$ cat config.mk
export PLATFORM = ihp-sg13g2
export DESIGN_NAME = tx_burst_arbiter_flat
export DESIGN_NICKNAME = d
export VERILOG_FILES = /design/src/rtl/tx_burst_arbiter_if.sv /design/src/rtl/tx_burst_arbiter.sv /design/src/flat_wrapper.sv
export SDC_FILE = /design/constraint.sdc
export NUM_CORES = 1
export LEC_CHECK = 0
export ABC_CLOCK_PERIOD_IN_PS = 2400
export BUFFER_PORTS_ARGS = -buffer_cell sg13g2_buf_2
export CAP_MARGIN = 20
export CORE_ASPECT_RATIO = 0.75
export CORE_MARGIN = 22
export CORE_UTILIZATION = 50
export DETAILED_ROUTE_END_ITERATION = 7
export PLACE_DENSITY = 0.74
export RECOVER_POWER = 100
export SLEW_MARGIN = 20
export SYNTH_ARGS = -nofsm -noshare
export SYNTH_HDL_FRONTEND = slang
export SYNTH_SLANG_ARGS = --single-unit
$ cat constraint.sdc
create_clock -name clk -period 2.4 [get_ports clk]
set_clock_uncertainty 0.1 [all_clocks]
set_input_delay 0.12 -clock clk [delete_from_list [all_inputs] [get_ports clk]]
set_output_delay 0.12 -clock clk [all_outputs]
set_load 0.05 [all_outputs]
$ cat src/rtl/tx_burst_arbiter_if.sv
// Bundle between the two burst requesters, the UART Transmitter and the
// burst arbiter. The master modport is the arbiter's view; the slave
// modport is the view of everything around it (requesters and Transmitter).
interface tx_burst_arbiter_if #(
    parameter int DW = 10,
    parameter int CW = 6
);
    logic          a_req;
    logic [CW-1:0] a_len;
    logic [DW-1:0] a_data;
    logic          a_next;
    logic          a_done;

    logic          b_req;
    logic [CW-1:0] b_len;
    logic [DW-1:0] b_data;
    logic          b_next;
    logic          b_done;

    logic [DW-1:0] tx_data;
    logic          tx_src;
    logic          tx_send;
    logic          tx_ready;

    logic          busy;
    logic          abort;

    modport master (
        input  a_req, a_len, a_data, b_req, b_len, b_data, tx_ready,
        output a_next, a_done, b_next, b_done, tx_data, tx_src, tx_send,
               busy, abort
    );

    modport slave (
        output a_req, a_len, a_data, b_req, b_len, b_data, tx_ready,
        input  a_next, a_done, b_next, b_done, tx_data, tx_src, tx_send,
               busy, abort
    );
endinterface

$ cat src/rtl/tx_burst_arbiter.sv
// Round-robin burst arbiter sharing one UART Transmitter between channel A
// (result words) and channel B (error/status words). A grant is held for a
// whole burst; words are sent one at a time and a watchdog aborts a burst
// whose Transmitter never reports completion.
module tx_burst_arbiter #(
    parameter int DW = 10,
    parameter int CW = 6,
    parameter int TO = 65535
) (
    input  logic               clk,
    input  logic               rst,
    tx_burst_arbiter_if.master bus
);

    // Watchdog only has to count 0 .. TO-1 before it fires.
    localparam int WW = (TO < 2) ? 1 : $clog2(TO);
    localparam logic [WW-1:0] WD_LAST = WW'(TO - 1);

    typedef enum logic [2:0] {
        ST_IDLE  = 3'd0,
        ST_GRANT = 3'd1,
        ST_LOAD  = 3'd2,
        ST_WAIT  = 3'd3,
        ST_NEXT  = 3'd4,
        ST_DONE  = 3'd5
    } state_t;

    state_t        state_r;
    state_t        state_s;

    logic          gnt_r;
    logic          last_r;
    logic          gnt_sel_s;
    logic [CW-1:0] len_r;
    logic [CW-1:0] cnt_r;
    logic [CW-1:0] cnt_inc_s;
    logic [CW-1:0] len_sel_s;
    logic [WW-1:0] wd_r;
    logic          wd_hit_s;

    logic [DW-1:0] tx_data_r;
    logic          tx_src_r;
    logic          tx_send_r;
    logic          tx_send_s;
    logic          a_next_r;
    logic          a_next_s;
    logic          a_done_r;
    logic          a_done_s;
    logic          b_next_r;
    logic          b_next_s;
    logic          b_done_r;
    logic          b_done_s;
    logic          busy_r;
    logic          busy_s;
    logic          abort_r;
    logic          abort_s;

    assign cnt_inc_s = cnt_r + CW'(1'b1);
    assign wd_hit_s  = (wd_r == WD_LAST);

    // Round-robin pick and the burst length of the granted channel.
    always_comb begin
        gnt_sel_s = 1'b0;
        if (bus.a_req && bus.b_req) begin
            gnt_sel_s = ~last_r;
        end else if (bus.a_req) begin
            gnt_sel_s = 1'b0;
        end else begin
            gnt_sel_s = 1'b1;
        end
        if (gnt_r) begin
            len_sel_s = bus.b_len;
        end else begin
            len_sel_s = bus.a_len;
        end
    end

    // State register.
    always_ff @(posedge clk) begin
        if (rst) begin
            state_r <= ST_IDLE;
        end else begin
            state_r <= state_s;
        end
    end

    // Next-state logic; request lines are only looked at in IDLE.
    always_comb begin
        state_s = state_r;
        case (state_r)
            ST_IDLE: begin
                if (bus.a_req || bus.b_req) begin
                    state_s = ST_GRANT;
                end else begin
                    state_s = ST_IDLE;
                end
            end
            ST_GRANT: begin
                if (len_sel_s == {CW{1'b0}}) begin
                    state_s = ST_DONE;
                end else begin
                    state_s = ST_LOAD;
                end
            end
            ST_LOAD: begin
                state_s = ST_WAIT;
            end
            ST_WAIT: begin
                if (bus.tx_ready) begin
                    state_s = ST_NEXT;
                end else if (wd_hit_s) begin
                    state_s = ST_IDLE;
                end else begin
                    state_s = ST_WAIT;
                end
            end
            ST_NEXT: begin
                if (cnt_inc_s == len_r) begin
                    state_s = ST_DONE;
                end else begin
                    state_s = ST_LOAD;
                end
            end
            ST_DONE: begin
                state_s = ST_IDLE;
            end
            default: begin
                state_s = ST_IDLE;
            end
        endcase
    end

    // Next values of the registered outputs, so each pulse lines up with
    // the state it belongs to.
    always_comb begin
        tx_send_s = (state_r == ST_LOAD);
        a_next_s  = (state_s == ST_NEXT) && !gnt_r;
        b_next_s  = (state_s == ST_NEXT) &&  gnt_r;
        a_done_s  = (state_s == ST_DONE) && !gnt_r;
        b_done_s  = (state_s == ST_DONE) &&  gnt_r;
        abort_s   = (state_r == ST_WAIT) && !bus.tx_ready && wd_hit_s;
        busy_s    = (state_r != ST_IDLE);
    end

    // Burst datapath: grant, round-robin history, length, word count,
    // watchdog and the word held for the Transmitter.
    always_ff @(posedge clk) begin
        if (rst) begin
            gnt_r     <= 1'b0;
            last_r    <= 1'b1;
            len_r     <= {CW{1'b0}};
            cnt_r     <= {CW{1'b0}};
            wd_r      <= {WW{1'b0}};
            tx_data_r <= {DW{1'b0}};
            tx_src_r  <= 1'b0;
        end else begin
            case (state_r)
                ST_IDLE: begin
                    if (state_s == ST_GRANT) begin
                        gnt_r <= gnt_sel_s;
                    end
                end
                ST_GRANT: begin
                    len_r <= len_sel_s;
                    cnt_r <= {CW{1'b0}};
                end
                ST_LOAD: begin
                    tx_data_r <= gnt_r ? bus.b_data : bus.a_data;
                    tx_src_r  <= gnt_r;
                    wd_r      <= {WW{1'b0}};
                end
                ST_WAIT: begin
                    if (abort_s) begin
                        last_r <= gnt_r;
                    end else if (!bus.tx_ready) begin
                        wd_r <= wd_r + WW'(1'b1);
                    end
                end
                ST_NEXT: begin
                    cnt_r <= cnt_inc_s;
                end
                ST_DONE: begin
                    last_r <= gnt_r;
                end
                default: begin
                end
            endcase
        end
    end

    // Output register.
    always_ff @(posedge clk) begin
        if (rst) begin
            tx_send_r <= 1'b0;
            a_next_r  <= 1'b0;
            b_next_r  <= 1'b0;
            a_done_r  <= 1'b0;
            b_done_r  <= 1'b0;
            abort_r   <= 1'b0;
            busy_r    <= 1'b0;
        end else begin
            tx_send_r <= tx_send_s;
            a_next_r  <= a_next_s;
            b_next_r  <= b_next_s;
            a_done_r  <= a_done_s;
            b_done_r  <= b_done_s;
            abort_r   <= abort_s;
            busy_r    <= busy_s;
        end
    end

    assign bus.tx_data = tx_data_r;
    assign bus.tx_src  = tx_src_r;
    assign bus.tx_send = tx_send_r;
    assign bus.a_next  = a_next_r;
    assign bus.a_done  = a_done_r;
    assign bus.b_next  = b_next_r;
    assign bus.b_done  = b_done_r;
    assign bus.busy    = busy_r;
    assign bus.abort   = abort_r;

endmodule

$ cat src/flat_wrapper.sv
// flat-port wrapper written by rule: the top's interface ports become plain ports
module tx_burst_arbiter_flat 
#(
    parameter int DW = 10,
    parameter int CW = 6,
    parameter int TO = 65535
)
  (clk, rst, bus_a_req, bus_a_len, bus_a_data, bus_b_req, bus_b_len, bus_b_data, bus_tx_ready, bus_a_next, bus_a_done, bus_b_next, bus_b_done, bus_tx_data, bus_tx_src, bus_tx_send, bus_busy, bus_abort);
  tx_burst_arbiter_if #(.DW(DW), .CW(CW)) bus_i ();
  input  logic clk;
  input  logic rst;
  input wire logic [$bits(bus_i.a_req)-1:0] bus_a_req;
  input wire logic [$bits(bus_i.a_len)-1:0] bus_a_len;
  input wire logic [$bits(bus_i.a_data)-1:0] bus_a_data;
  input wire logic [$bits(bus_i.b_req)-1:0] bus_b_req;
  input wire logic [$bits(bus_i.b_len)-1:0] bus_b_len;
  input wire logic [$bits(bus_i.b_data)-1:0] bus_b_data;
  input wire logic [$bits(bus_i.tx_ready)-1:0] bus_tx_ready;
  output wire logic [$bits(bus_i.a_next)-1:0] bus_a_next;
  output wire logic [$bits(bus_i.a_done)-1:0] bus_a_done;
  output wire logic [$bits(bus_i.b_next)-1:0] bus_b_next;
  output wire logic [$bits(bus_i.b_done)-1:0] bus_b_done;
  output wire logic [$bits(bus_i.tx_data)-1:0] bus_tx_data;
  output wire logic [$bits(bus_i.tx_src)-1:0] bus_tx_src;
  output wire logic [$bits(bus_i.tx_send)-1:0] bus_tx_send;
  output wire logic [$bits(bus_i.busy)-1:0] bus_busy;
  output wire logic [$bits(bus_i.abort)-1:0] bus_abort;
  assign bus_i.a_req = bus_a_req;
  assign bus_i.a_len = bus_a_len;
  assign bus_i.a_data = bus_a_data;
  assign bus_i.b_req = bus_b_req;
  assign bus_i.b_len = bus_b_len;
  assign bus_i.b_data = bus_b_data;
  assign bus_i.tx_ready = bus_tx_ready;
  assign bus_a_next = bus_i.a_next;
  assign bus_a_done = bus_i.a_done;
  assign bus_b_next = bus_i.b_next;
  assign bus_b_done = bus_i.b_done;
  assign bus_tx_data = bus_i.tx_data;
  assign bus_tx_src = bus_i.tx_src;
  assign bus_tx_send = bus_i.tx_send;
  assign bus_busy = bus_i.busy;
  assign bus_abort = bus_i.abort;
  tx_burst_arbiter #(.DW(DW), .CW(CW), .TO(TO)) u_core (.clk(clk), .rst(rst), .bus(bus_i));
endmodule
After elaboration in Yosys (flattened, before gate mapping)
Cells that the tools add are included.
Widths: inputs -> output; s select.
{"block": "op_classes", "n_eq_ne": 13, "n_mux": 16, "n_reduce_logical": 19, "bitwise": 1, "n_addsub": 2}
{"operator": "$mux 16", "count": 2}
{"operator": "$pmux 16 s2", "count": 1}
{"operator": "$add 16x1->16 const B", "count": 1}
{"operator": "$eq 16x16->1 const B", "count": 1}
{"operator": "$pmux 3 s5", "count": 1}
{"operator": "$eq 3x3->1 const B", "count": 4}
{"operator": "$pmux 6 s2", "count": 1}
{"operator": "$mux 10", "count": 1}
{"operator": "$mux 3", "count": 3}
{"operator": "$logic_and 1x1->1", "count": 7}
{"operator": "$add 6x1->6 const B", "count": 1}
{"operator": "$eq 3x1->1 const B", "count": 2}
{"operator": "$eq 3x2->1 const B", "count": 2}
{"operator": "$eq 6x6->1", "count": 1}
{"operator": "$logic_not 6->1", "count": 1}
{"operator": "$mux 6", "count": 1}
{"operator": "$reduce_bool 2->1", "count": 3}
{"operator": "$mux 1", "count": 4}
{"operator": "$ne 2x2->1 const B", "count": 2}
{"operator": "$reduce_and 2->1", "count": 2}
{"operator": "$logic_not 3->1", "count": 1}
{"operator": "$reduce_and 3->1", "count": 1}
{"operator": "$reduce_bool 3->1", "count": 1}
{"operator": "$logic_not 1->1", "count": 2}
{"operator": "5 further kinds", "count": 5}
{"block": "totals", "input_bits": 37, "output_inout_bits": 18, "ff_bits": 51}

Longest topological paths before layout
Gate-level depths: netlist of the first run.
{"block": "logic_depth", "ltp_word": 6, "mapped_depth": 6, "mapped_depth_nobuf": 5}

Least setup slack after synthesis of the first run
Ideal clock, no wire load.
{"block": "synth_timing", "path_type": "reg2reg", "startpoint": "reg u_core.state_r[2]", "endpoint": "reg u_core.wd_r[7]", "arrival_ns": 0.960, "required_time_ns": 2.179, "setup_slack_ns": 1.219, "stages_incl_launch_ff": 6, "path_cell_list": "dfrbpq_1 -> nand2b_2 -> nor4_2 -> nand4_1 -> xor2_1 -> nor2_2"}
{"block": "synth_via", "elab_chain_cells": 5}
{"item": "from (decl)", "line": "tx_burst_arbiter.sv:28", "source": "state_t state_r;"}
{"item": "from (signal assigned)", "line": "tx_burst_arbiter.sv:83", "source": "state_r <= state_s;"}
{"item": "$eq 3x2->1", "line": "tx_burst_arbiter.sv:141, tx_burst_arbiter.sv:157"}
{"item": "$logic_and 1x1->1 (2 in series)", "line": "tx_burst_arbiter.sv:141", "source": "abort_s = (state_r == ST_WAIT) && !bus.tx_ready && wd_hit_s;"}
{"item": "$ne 2x2->1 (no line)"}
{"item": "$reduce_and 3->1 (no line)"}
{"item": "to (signal assigned)", "line": "tx_burst_arbiter.sv:153", "source": "wd_r <= {WW{1'b0}};"}
{"item": "to (signal assigned)", "line": "tx_burst_arbiter.sv:170", "source": "wd_r <= {WW{1'b0}};"}
{"item": "to (signal assigned)", "line": "tx_burst_arbiter.sv:176", "source": "wd_r <= wd_r + WW'(1'b1);"}
{"item": "to (decl)", "line": "tx_burst_arbiter.sv:38", "source": "logic [WW-1:0] wd_r;"}
Parallel ways exist; a longest one is shown, timed or not.
A chain may end at the register's enable or synchronous reset.

Worst setup path after layout of the first run
{"block": "layout_timing", "startpoint": "reg u_core.state_r[2]", "endpoint": "reg u_core.wd_r[11]"}
Same word-level chain as after synthesis.

==> summary.md, run 1 <==
| Metric | Value |
|---|---|
| First-pass GRT wire length | 14130 µm |
| Fin nets | 462 |
| Synth Instances | 308 |
| Top_reg_cell synth | dfrbpq_1 |
| Critical Path Fanout Max | 8 |
| I/O Buffers | 54 |
| FF-to-FF Start | u_core.state_r[2] |
| Yosys warnings | 1 |
| Commonest non-fill, non-tap cells in the layout | dfrbpq_1, tiehi, nor2_1 |
| Drt wl/cell | 20.47 µm |
| Crit path max-delay family | simple AND/OR/NAND/NOR gates |
| Switching portion of total power | 20.41% |
| Full die area | 20490 µm² |
| Cell Chain, Critical Path | nand2b_1, nor4_1, nand4_1, xor2_1, nor2_2 |
| Clk pwr share | 17.6% |
| Final instance area | 5857 µm² |
| GPL Wtd Cong | 0.5478 |
| Vias/cell | 5.269 |
| Initial DRC count | 66 |
| CTS tree | done |
| GRT Residual Overflow | 0 |
| Total CTS buffers | 9 |
| Placement Setup Slack | 999.5 ps |
| Flip-flop and latch count after synthesis | 51 |
| Crit path arrival time | 1730 ps |
| Fmax | 0.5833 GHz |
| Metal3 wire len | 4239 µm |
| Clk pin slew, worst setup/hold paths | 50 ps |
| Cell taking the most area after synthesis | dfrbpq_1 |
| Critical path's slowest cell | nor4_1 |
| Slew headroom | 71.12% |
| Setup Fix Bufs, Post-CTS | 0 |
| Final antenna-violating net count | 0 |
| Setup TNS | 0 ps |
| CTS H-tree depth | 3 |
| Power Density | 311.5 nW/µm² |
| Worst slew pin tran | 724.1 ps |
| Post-CTS Resized | 0 |
| Die W | 158.1 µm |
| Final Slew Violations | 0 |
| CTS root buffer | buf_4 |
| # IOs | 55 |
| Placed insts | 413 |
| Routed wl Metal4 | 51 µm |
| Final hold viol count | 0 |
| Detailed Place HPWL | 7135 µm |
| P_int | 0.001452 W |
| Switching pwr | 0.0003724 W |
| Leakage power | 243.4 nW |
| Vias in the first global route | 2366 |
| Final period util | 71.44% |
| Crit Path Category | reg -> reg |
| Endpoints failing setup | 0 |
| Total clock sinks | 51 |
| Metal2 WL | 4455 µm |
| Reg power frac | 67.9% |
| Area grow syn2layout | 19.91% |
| ANT cells | 0 |
| Combinational share of power | 14.5% |
| Worst hold path type | in -> reg |
| Register area share after synthesis | 51.15% |
| Pre-Repair DR Iteration Count | 4 |
| # rows | 22 |
| Bufs and invs on worst path | 0 |
| Max Buffers Root-to-Sink | 2 |
| Die height | 129.6 µm |
| Slowest stage delay, CP | 640 ps |
| Layout filler cell count | 521 |
| Global Route Usage Sum | 6.175% |
| Critical path endpoint category | register |
| Post-Syn Area | 4884 µm² |
| Tap cells | 0 |
| Starting density of the core | 51.63% |
| Initial antenna violation count | 0 |
| CP required | 2420 ps |
| Worst setup margin | 685.5 ps |
| Final Routed Wirelength | 8761 µm |
| Post-route insts no fill | 428 |
| Area of the core | 9460 µm² |
| Unrepaired setup endpoints after global routing | false |
| Clock Latency Late Sink | 230 ps |
| Most area-consuming cells after synthesis | dfrbpq_1, nor2_1, a21oi_1 |
| Share of cells above drive strength 1 | 10.75% |
| Max-fanout violation count | 0 |
| Util after Layout | 61.91% |
| Min Tclk post-route | 1714 ps |
| DR vias | 2255 |
| Mean Syn Cell Area | 15.86 µm² |
| Worst VDD drop | 2576 µV |
| Max-cap violations | 0 |
| Hold Path Origin | bus_a_req |
| Critical Path Source Type | register |
| Yosys cell types | 31 |
| Placed Instance Area | 5734 µm² |
| Final routed DRC violation total | 0 |
| Share of Yosys cell area claimed by the top area cell type | 51.15% |
| Pin count of the biggest net entering global routing | 9 |
| Status | finished clean |
| Crit path from | u_core.state_r[2] |
-- worst paths after layout --
kind	slack (ps)	cells past startpoint	endpoint
max	690	5	u_core.wd_r[11]
min	50	4	u_core.gnt_r
max reg2reg	690	5	u_core.wd_r[11]
min reg2reg	210	2	u_core.wd_r[12]
-- sequential cells by signal, indices dropped and copies added, names as in the netlist --
signal,count
u_core.bus.a_done,1
u_core.bus.tx_send,1
u_core.bus.b_done,1
u_core.state_r,3
u_core.bus.busy,1
u_core.bus.a_next,1
u_core.bus.tx_data,10
u_core.len_r,6
u_core.cnt_r,6
u_core.bus.b_next,1
u_core.last_r,1
u_core.bus.abort,1
u_core.wd_r,16
u_core.gnt_r,1
u_core.bus.tx_src,1
-- power groups by stage --
| stage | clock network [W] | logic, W | registers (W) |
|---|---|---|---|
| floorplan | 0 | 0.000146 | 0.00130 |
| global placement | 0 | 0.000265 | 0.00125 |
| detailed placement | 0 | 0.000271 | 0.00126 |
| CTS | 0.000335 | 0.000273 | 0.00124 |
| global route | 0.000362 | 0.000296 | 0.00124 |
| finish | 0.000322 | 0.000264 | 0.00124 |
-- cells in the mapped netlist (2+ instances only) --
cell,number
o21ai_1,22
xor2_1,11
dfrbpq_1,51
or4_1,2
inv_1,6
or3_1,3
buf_1,11
buf_2,2
a21o_1,2
nand4_1,6
nand2b_1,4
and2_1,7
nand3_1,10
nor4_1,2
and4_1,3
nor2_1,47
nor2_2,2
nor3_1,3
nor2b_1,20
and3_1,2
nand3b_1,3
xnor2_1,11
a22oi_1,4
a21oi_1,35
or2_1,4
nand2_1,30
-- area by class of cell --
class	instances	area, µm²	share of cell area [%]
multi-input cells	236	2217	37.86
tie cells	51	370.1	6.320
clock buffers	9	130.6	2.230
clock inverters	5	27.22	0.4647
inverters	6	32.66	0.5576
flip-flops and latches	51	2498	42.66
repair buffers	70	580.6	9.913
-- cell families (layout without fill, tap and decap cells) --
group                  count (synthesis)  in the layout  synth area share (%)
XOR/XNOR                              22             22                 6.538
AO/OA/AOI/OAI                         64             64                 12.29
AND/OR/NAND/NOR                      150            150                 26.90
buffers and inverters                 20             90                 2.972
flip-flops                            51             51                 51.15
other                                  1             51                0.1486
-- routing by layer --
layer   vias to the layer above  part of all wire (%)  global-route usage, %
Metal3                       12                    48                  10.54
Metal5                        -                  0.16                      0
Metal1                     1266                     -                      -
Metal4                        2                  0.58                      0
Metal2                      975                    51                  14.66
-- tightest hold or removal path, delay by kind of cell --
kind	cells	cell delay, ps
buffers and inverters	1	70
AO/OA/AOI/OAI	1	80
AND/OR/NAND/NOR	2	90
-- stage by stage --
step                hold WS, ps  total power (W)
floorplan                 142.7         0.001443
global placement          182.5         0.001520
detailed placement        188.5         0.001527
CTS                       44.78         0.001848
global route              64.94         0.001899
finish                    53.90         0.001825
-- timing repair --
action                                 4_1_cts  5_1_grt
hold buffers                                 1        0
setup endpoints to repair                    0        0
endpoints found under the hold margin        5        0
Note: power is estimated with default switching activity, not from simulation.
==> run 2: changes to the inputs <==
- ABC_CLOCK_PERIOD_IN_PS: 2400 -> 1650
- clock period: 2.4 -> 1.65 ns (I/O delays scaled with it)
==> run 2 against run 1 <==
  * Total power rose by 47%
  * Clock power rose by 48%
  * Critical path type unchanged
  * Utilization rose by 0.44 points
==> summary.md, run 2 (synthesized netlist as in run 1, its figures left out) <==
| Metric | Value |
|---|---|
| Status | finished clean (unchanged) |
| Worst VDD drop | 4968 µV (was 2576 µV) |
| Detailed Place HPWL | 7225 µm (was 7135 µm) |
| Total CTS buffers | 9 (unchanged) |
| First-pass GRT wire length | 14180 µm (was 14130 µm) |
| # IOs | 55 (unchanged) |
| Crit path arrival time | 1460 ps (was 1730 ps) |
| WHS Endpoint | u_core.bus.tx_data[4] (was u_core.gnt_r) |
| Area grow syn2layout | 20.77% (was 19.91%) |
| Final Routed Wirelength | 8881 µm (was 8761 µm) |
| Cell Chain, Critical Path | nand2b_1, nor4_2, nand4_1, xor2_1, nor2_2 (was nand2b_1, nor4_1, nand4_1, xor2_1, nor2_2) |
| CTS root buffer | buf_4 (unchanged) |
| Slowest stage delay, CP | 400 ps (was 640 ps) |
| Slew headroom | 84.10% (was 71.12%) |
| Share of cells above drive strength 1 | 10.90% (was 10.75%) |
| Final antenna-violating net count | 0 (unchanged) |
| Vias in the first global route | 2452 (was 2366) |
| Critical path endpoint category | register (unchanged) |
| Hold_buf cts | 2 (was 1) |
| Final routed DRC violation total | 0 (unchanged) |
| GPL Wtd Cong | 0.5489 (was 0.5478) |
| Setup TNS | 0 ps (unchanged) |
| ANT cells | 0 (unchanged) |
| Bufs and invs on worst path | 0 (unchanged) |
| Unrepaired setup endpoints after global routing | false (unchanged) |
| R2R Path End | u_core.wd_r[7] (was u_core.wd_r[11]) |
| Vias/cell | 5.311 (was 5.269) |
| Max FFs per register | 16 (unchanged) |
| Post-CTS Resized | 0 (unchanged) |
| Final Slew Violations | 0 (unchanged) |
| Power Density | 453.2 nW/µm² (was 311.5 nW/µm²) |
| Reg2Reg Depth | 5 (unchanged) |
| Die W | 158.1 µm (unchanged) |
| Crit path max-delay family | simple AND/OR/NAND/NOR gates (unchanged) |
| Placement Setup Slack | 303.0 ps (was 999.5 ps) |
| GRT Residual Overflow | 0 (unchanged) |
| Full die area | 20490 µm² (unchanged) |
| Endpoints failing setup | 0 (unchanged) |
| Starting density of the core | 51.63% (unchanged) |
| Max-cap violations | 0 (unchanged) |
| Final instance area | 5899 µm² (was 5857 µm²) |
| Final hold viol count | 0 (unchanged) |
| Leakage power | 240.2 nW (was 243.4 nW) |
| Clock Latency Late Sink | 230 ps (about the same) |
| CTS tree | done (unchanged) |
| Total clock sinks | 51 (unchanged) |
| Worst hold path type | in -> reg (unchanged) |
| Hold Path Origin | bus_b_data[4] (was bus_a_req) |
| Final period util | 87.70% (was 71.44%) |
| Fmax | 0.6911 GHz (was 0.5833 GHz) |
| Critical Path Source Type | register (unchanged) |
| Initial DRC count | 49 (was 66) |
| Worst slew pin tran | 398.6 ps (was 724.1 ps) |
| CP required | 1660 ps (was 2420 ps) |
| # rows | 22 (unchanged) |
| Area of the core | 9460 µm² (unchanged) |
| Worst Hold Depth | 5 (was 4) |
| I/O Buffers | 54 (unchanged) |
| Placed Instance Area | 5748 µm² (was 5734 µm²) |
| Min Tclk post-route | 1447 ps (was 1714 ps) |
| Die height | 129.6 µm (unchanged) |
| Critical path's slowest cell | nor4_2 (was nor4_1) |
| Fin nets | 465 (was 462) |
| Clk pin slew, worst setup/hold paths | 50 ps (about the same) |
| FF-to-FF Start | u_core.state_r[2] (unchanged) |
| CTS H-tree depth | 3 (unchanged) |
| Util after Layout | 62.35% (was 61.91%) |
| Critical Path Fanout Max | 8 (unchanged) |
| Max Buffers Root-to-Sink | 2 (unchanged) |
| Crit Path Category | reg -> reg (unchanged) |
| Global Route Usage Sum | 6.260% (was 6.175%) |
| Worst setup margin | 202.9 ps (was 685.5 ps) |
| Flop2flop setup slack | 200 ps (was 690 ps) |
| Tap cells | 0 (unchanged) |
| DR vias | 2289 (was 2255) |
| Setup Fix Bufs, Post-CTS | 0 (unchanged) |
| Drt wl/cell | 20.61 µm (was 20.47 µm) |
| Max-fanout violation count | 0 (unchanged) |
| Commonest non-fill, non-tap cells in the layout | dfrbpq_1, tiehi, nor2_1 (unchanged) |
| Pin count of the biggest net entering global routing | 9 (unchanged) |
| Pre-Repair DR Iteration Count | 4 (unchanged) |
| Initial antenna violation count | 0 (unchanged) |
| Most flops, register | u_core.wd_r (unchanged) |
==> run 2: worst reg2reg max path, stage by stage, from the launching register on <==
cell and delay, ps:
dfrbpq_1 210, nand2b_1 200, nor4_2 400, nand4_1 220
xor2_1 140, nor2_2 50
==> run 2: area by class of cell <==
class | instances | area (µm²)
Sequential cell | 51 | 2498
Timing Repair Buffer | 73 | 611.5
Clock inverter | 5 | 27.22
Multi-Input combinational cell | 236 | 2228
Tie cell | 51 | 370.1
Fill cell | 531 | 3562
Inverter | 6 | 32.66
Clock buffer | 9 | 130.6
==> run 2: report_power, final <==
part / total, W / switching, W / internal (W)
Combinational: 0.000391 / 0.000255 / 0.000136
Clock: 0.000478 / 0.000268 / 0.000210
Sequential: 0.00180 / 0.0000354 / 0.00177
Total: 0.00267 / 0.000558 / 0.00212
==> run 2: through the flow <==
stage / hold slack, ps / power [W] / std cells
floorplan: 105.2 / 0.002099 / 358
CTS: 15.69 / 0.002700 / 431
finish: 28.85 / 0.002673 / 431
global placement: 178.7 / 0.002213 / 415
detailed placement: 180.9 / 0.002225 / 415
global route: 24.23 / 0.002783 / 431
==> run 2: how the worst max path moves through the flow <==
stage,from,endpoint,slack [ps],cells past startpoint
after global placement,u_core.state_r[1],u_core.wd_r[5],360,5
final,u_core.state_r[2],u_core.wd_r[7],200,5
after detailed placement,u_core.state_r[0],u_core.wd_r[7],300,5
after CTS,u_core.state_r[0],u_core.wd_r[7],280,5
after global routing,u_core.state_r[2],u_core.wd_r[7],150,5
after floorplan,u_core.state_r[2],u_core.wd_r[7],470,5
==> run 2: routing by layer <==
metal	global-route usage, %	vias up	wire length (µm)
Metal1	-	1266	-
Metal2	13.77	1003	4417
Metal3	11.50	20	4395
Metal4	0	0	68
Metal5	0	-	0
==> run 3: changes to the inputs <==
- ABC_CLOCK_PERIOD_IN_PS: 1650 -> 1200
- PLACE_DENSITY: 0.74 -> 0.77
- clock period: 1.65 -> 1.2 ns (I/O delays scaled with it)
==> run 3 against run 2 <==
  * Largest cell class unchanged
  * Utilization grew 5.8 points
  * Register-to-register slack lost 230 ps
  * Largest power group unchanged
  * Wire length grew 16%
  * The flow now finishes with violations (negative setup slack)
  * Critical path depth is 2 higher
  * Sequential share of layout area is 3.4 points lower
  * Setup slack worse by 230 ps
  * Combinational power rose by 58%
==> summary.md, run 3 (synthesized netlist as in run 1, its figures left out) <==
| Metric | Value |
|---|---|
| Final Routed Wirelength | 10350 µm (was 8881 µm) |
| I/O Buffers | 54 (unchanged) |
| Worst hold path type | in -> reg (unchanged) |
| Routing usage on Metal4 | 0.04653% (was 0%) |
| Min Tclk post-route | 1227 ps (was 1447 ps) |
| Vias in the first global route | 2579 (was 2452) |
| Commonest non-fill, non-tap cells in the layout | buf_1, tiehi, buf_2 (was dfrbpq_1, tiehi, nor2_1) |
| Most common cell after layout, fill and taps aside | buf_1 |
| Initial antenna violation count | 0 (unchanged) |
| GPL Wtd Cong | 0.5512 (was 0.5489) |
| Endpoints failing setup | 5 (was 0) |
| Clk pwr share | 17.6% (was 17.9%) |
| Final antenna-violating net count | 0 (unchanged) |
| Final Slew Violations | 0 (unchanged) |
| Setup TNS | -85.68 ps (was 0 ps) |
| Critical Path Fanout Max | 3 (was 8) |
| Pin count of the biggest net entering global routing | 9 (unchanged) |
| Critical path endpoint category | register (unchanged) |
| Tap cells | 0 (unchanged) |
| Max Buffers Root-to-Sink | 2 (unchanged) |
| Full die area | 20490 µm² (unchanged) |
| Area grow syn2layout | 32.10% (was 20.77%) |
| Critical Path Source Type | register (unchanged) |
| P_int | 0.002962 W (was 0.002115 W) |
| Die W | 158.1 µm (unchanged) |
| CTS H-tree depth | 3 (unchanged) |
| Power Density | 583.3 nW/µm² (was 453.2 nW/µm²) |
| Slew headroom | 90.65% (was 84.10%) |
| Pre-Repair DR Iteration Count | 4 (unchanged) |
| Worst slew pin tran | 234.4 ps (was 398.6 ps) |
| Status | complete, but fails checks (was finished clean) |
| Switching portion of total power | 21.30% (was 20.87%) |
| Switching pwr | 0.0008018 W (was 0.0005579 W) |
| Fin nets | 515 (was 465) |
| Detailed Place HPWL | 7826 µm (was 7225 µm) |
| Max-cap violations | 0 (unchanged) |
| Initial DRC count | 123 (was 49) |
| # rows | 22 (unchanged) |
| Final routed DRC violation total | 0 (unchanged) |
| Vias/cell | 5.274 (was 5.311) |
| Busiest grt layer | Metal2 (unchanged) |
| Total clock sinks | 51 (unchanged) |
| Clock Latency Late Sink | 240 ps (was 230 ps) |
| Final hold viol count | 0 (unchanged) |
| Fmax | 0.8149 GHz (was 0.6911 GHz) |
| Drt wl/cell | 21.51 µm (was 20.61 µm) |
| Worst VDD drop | 6279 µV (was 4968 µV) |
| Placed insts | 444 (was 415) |
| CTS tree | done (unchanged) |
| GRT Residual Overflow | 0 (unchanged) |
| Final instance area | 6452 µm² (was 5899 µm²) |
| Area of the core | 9460 µm² (unchanged) |
| Max-fanout violation count | 0 (unchanged) |
| Share of cells above drive strength 1 | 16.22% (was 10.90%) |
| Total CTS buffers | 9 (unchanged) |
| Global Route Usage Sum | 7.051% (was 6.260%) |
| Crit Path Category | reg -> reg (unchanged) |
| Grt Metal3 use | 11.52% (was 11.50%) |
| First-pass GRT wire length | 15900 µm (was 14180 µm) |
| Failing checks | negative setup slack |
| ANT cells | 0 (unchanged) |
| Reg power frac | 66.0% (was 67.5%) |
| Worst setup margin | -27.17 ps (was 202.9 ps) |
| Combinational share of power | 16.4% (was 14.6%) |
| DR vias | 2537 (was 2289) |
| Placed Instance Area | 5988 µm² (was 5748 µm²) |
| Unrepaired setup endpoints after global routing | true (was false) |
| Metal2 usage | 17.38% (was 13.77%) |
| CTS root buffer | buf_4 (unchanged) |
| Hold WS | 16.88 ps (was 28.85 ps) |
| Leakage power | 214.9 nW (was 240.2 nW) |
| # IOs | 55 (unchanged) |
| Max FFs per register | 16 (unchanged) |
| Post-route insts no fill | 481 (was 431) |
| Most flops, register | u_core.wd_r (unchanged) |
| Final period util | 102.3% (was 87.70%) |
| Starting density of the core | 51.63% (unchanged) |
| CP required | 1200 ps (was 1660 ps) |
| Clk pin slew, worst setup/hold paths | 50 ps (about the same) |
| Crit path arrival time | 1230 ps (was 1460 ps) |
| Die height | 129.6 µm (unchanged) |
run 3: path summary, 6_finish.rpt:
kind	startpoint	endpoint	slack [ps]	depth (start not counted)
min	bus_b_len[2]	u_core.len_r[2]	20	5
min reg2reg	u_core.wd_r[12]	u_core.wd_r[12]	200	2
max reg2reg	u_core.cnt_r[2]	u_core.state_r[1]	-30	7
max	u_core.cnt_r[2]	u_core.state_r[1]	-30	7
run 3: per-stage QoR:
step	total power (W)	setup slack, ps	util [%]
final	0.003764	-27.17	68.20
after floorplan	0.002886	19.30	-
after CTS	0.003769	-13.33	66.92
after global routing	0.003922	-114.0	68.20
after detailed placement	0.003094	-45.78	63.29
after global placement	0.003074	-19.24	63.29
run 3: worst max-delay path: stages, from the launching register on:
cell	delay [ps]
dfrbpq_2	210
and4_1	200
buf_2	100
nand3_1	70
and4_1	130
buf_1	80
a21o_1	110
a21oi_1	90
run 3: repair_timing:
action / 4_1_cts / 5_1_grt
hold buffers: 8 / 3
setup endpoints to repair: 9 / 18
setup buffers: 3 / 9
pin swaps: 8 / 13
endpoints found under the hold margin: 12 / 3
resized for setup: 8 / 14
run 3: layer usage:
metal	wire length [µm]	up-vias
Metal1	-	1372
Metal2	5400	1115
Metal3	4696	50
Metal4	248	0
Metal5	0	-
run 3: layout make-up:
cell class | instances | area [µm²]
Fill cell | 493 | 3008
Sequential cell | 51 | 2513
Multi-Input combinational cell | 236 | 2277
Timing Repair Buffer | 123 | 1101
Tie cell | 51 | 370.1
Clock buffer | 9 | 130.6
Inverter | 6 | 32.66
Clock inverter | 5 | 27.22
run 3: power by group through the flow:
stage | clock network [W] | registers, W | logic [W]
floorplan | 0 | 0.00259 | 0.000293
global placement | 0 | 0.00251 | 0.000565
detailed placement | 0 | 0.00251 | 0.000581
CTS | 0.000686 | 0.00248 | 0.000604
global route | 0.000749 | 0.00249 | 0.000684
finish | 0.000662 | 0.00248 | 0.000619
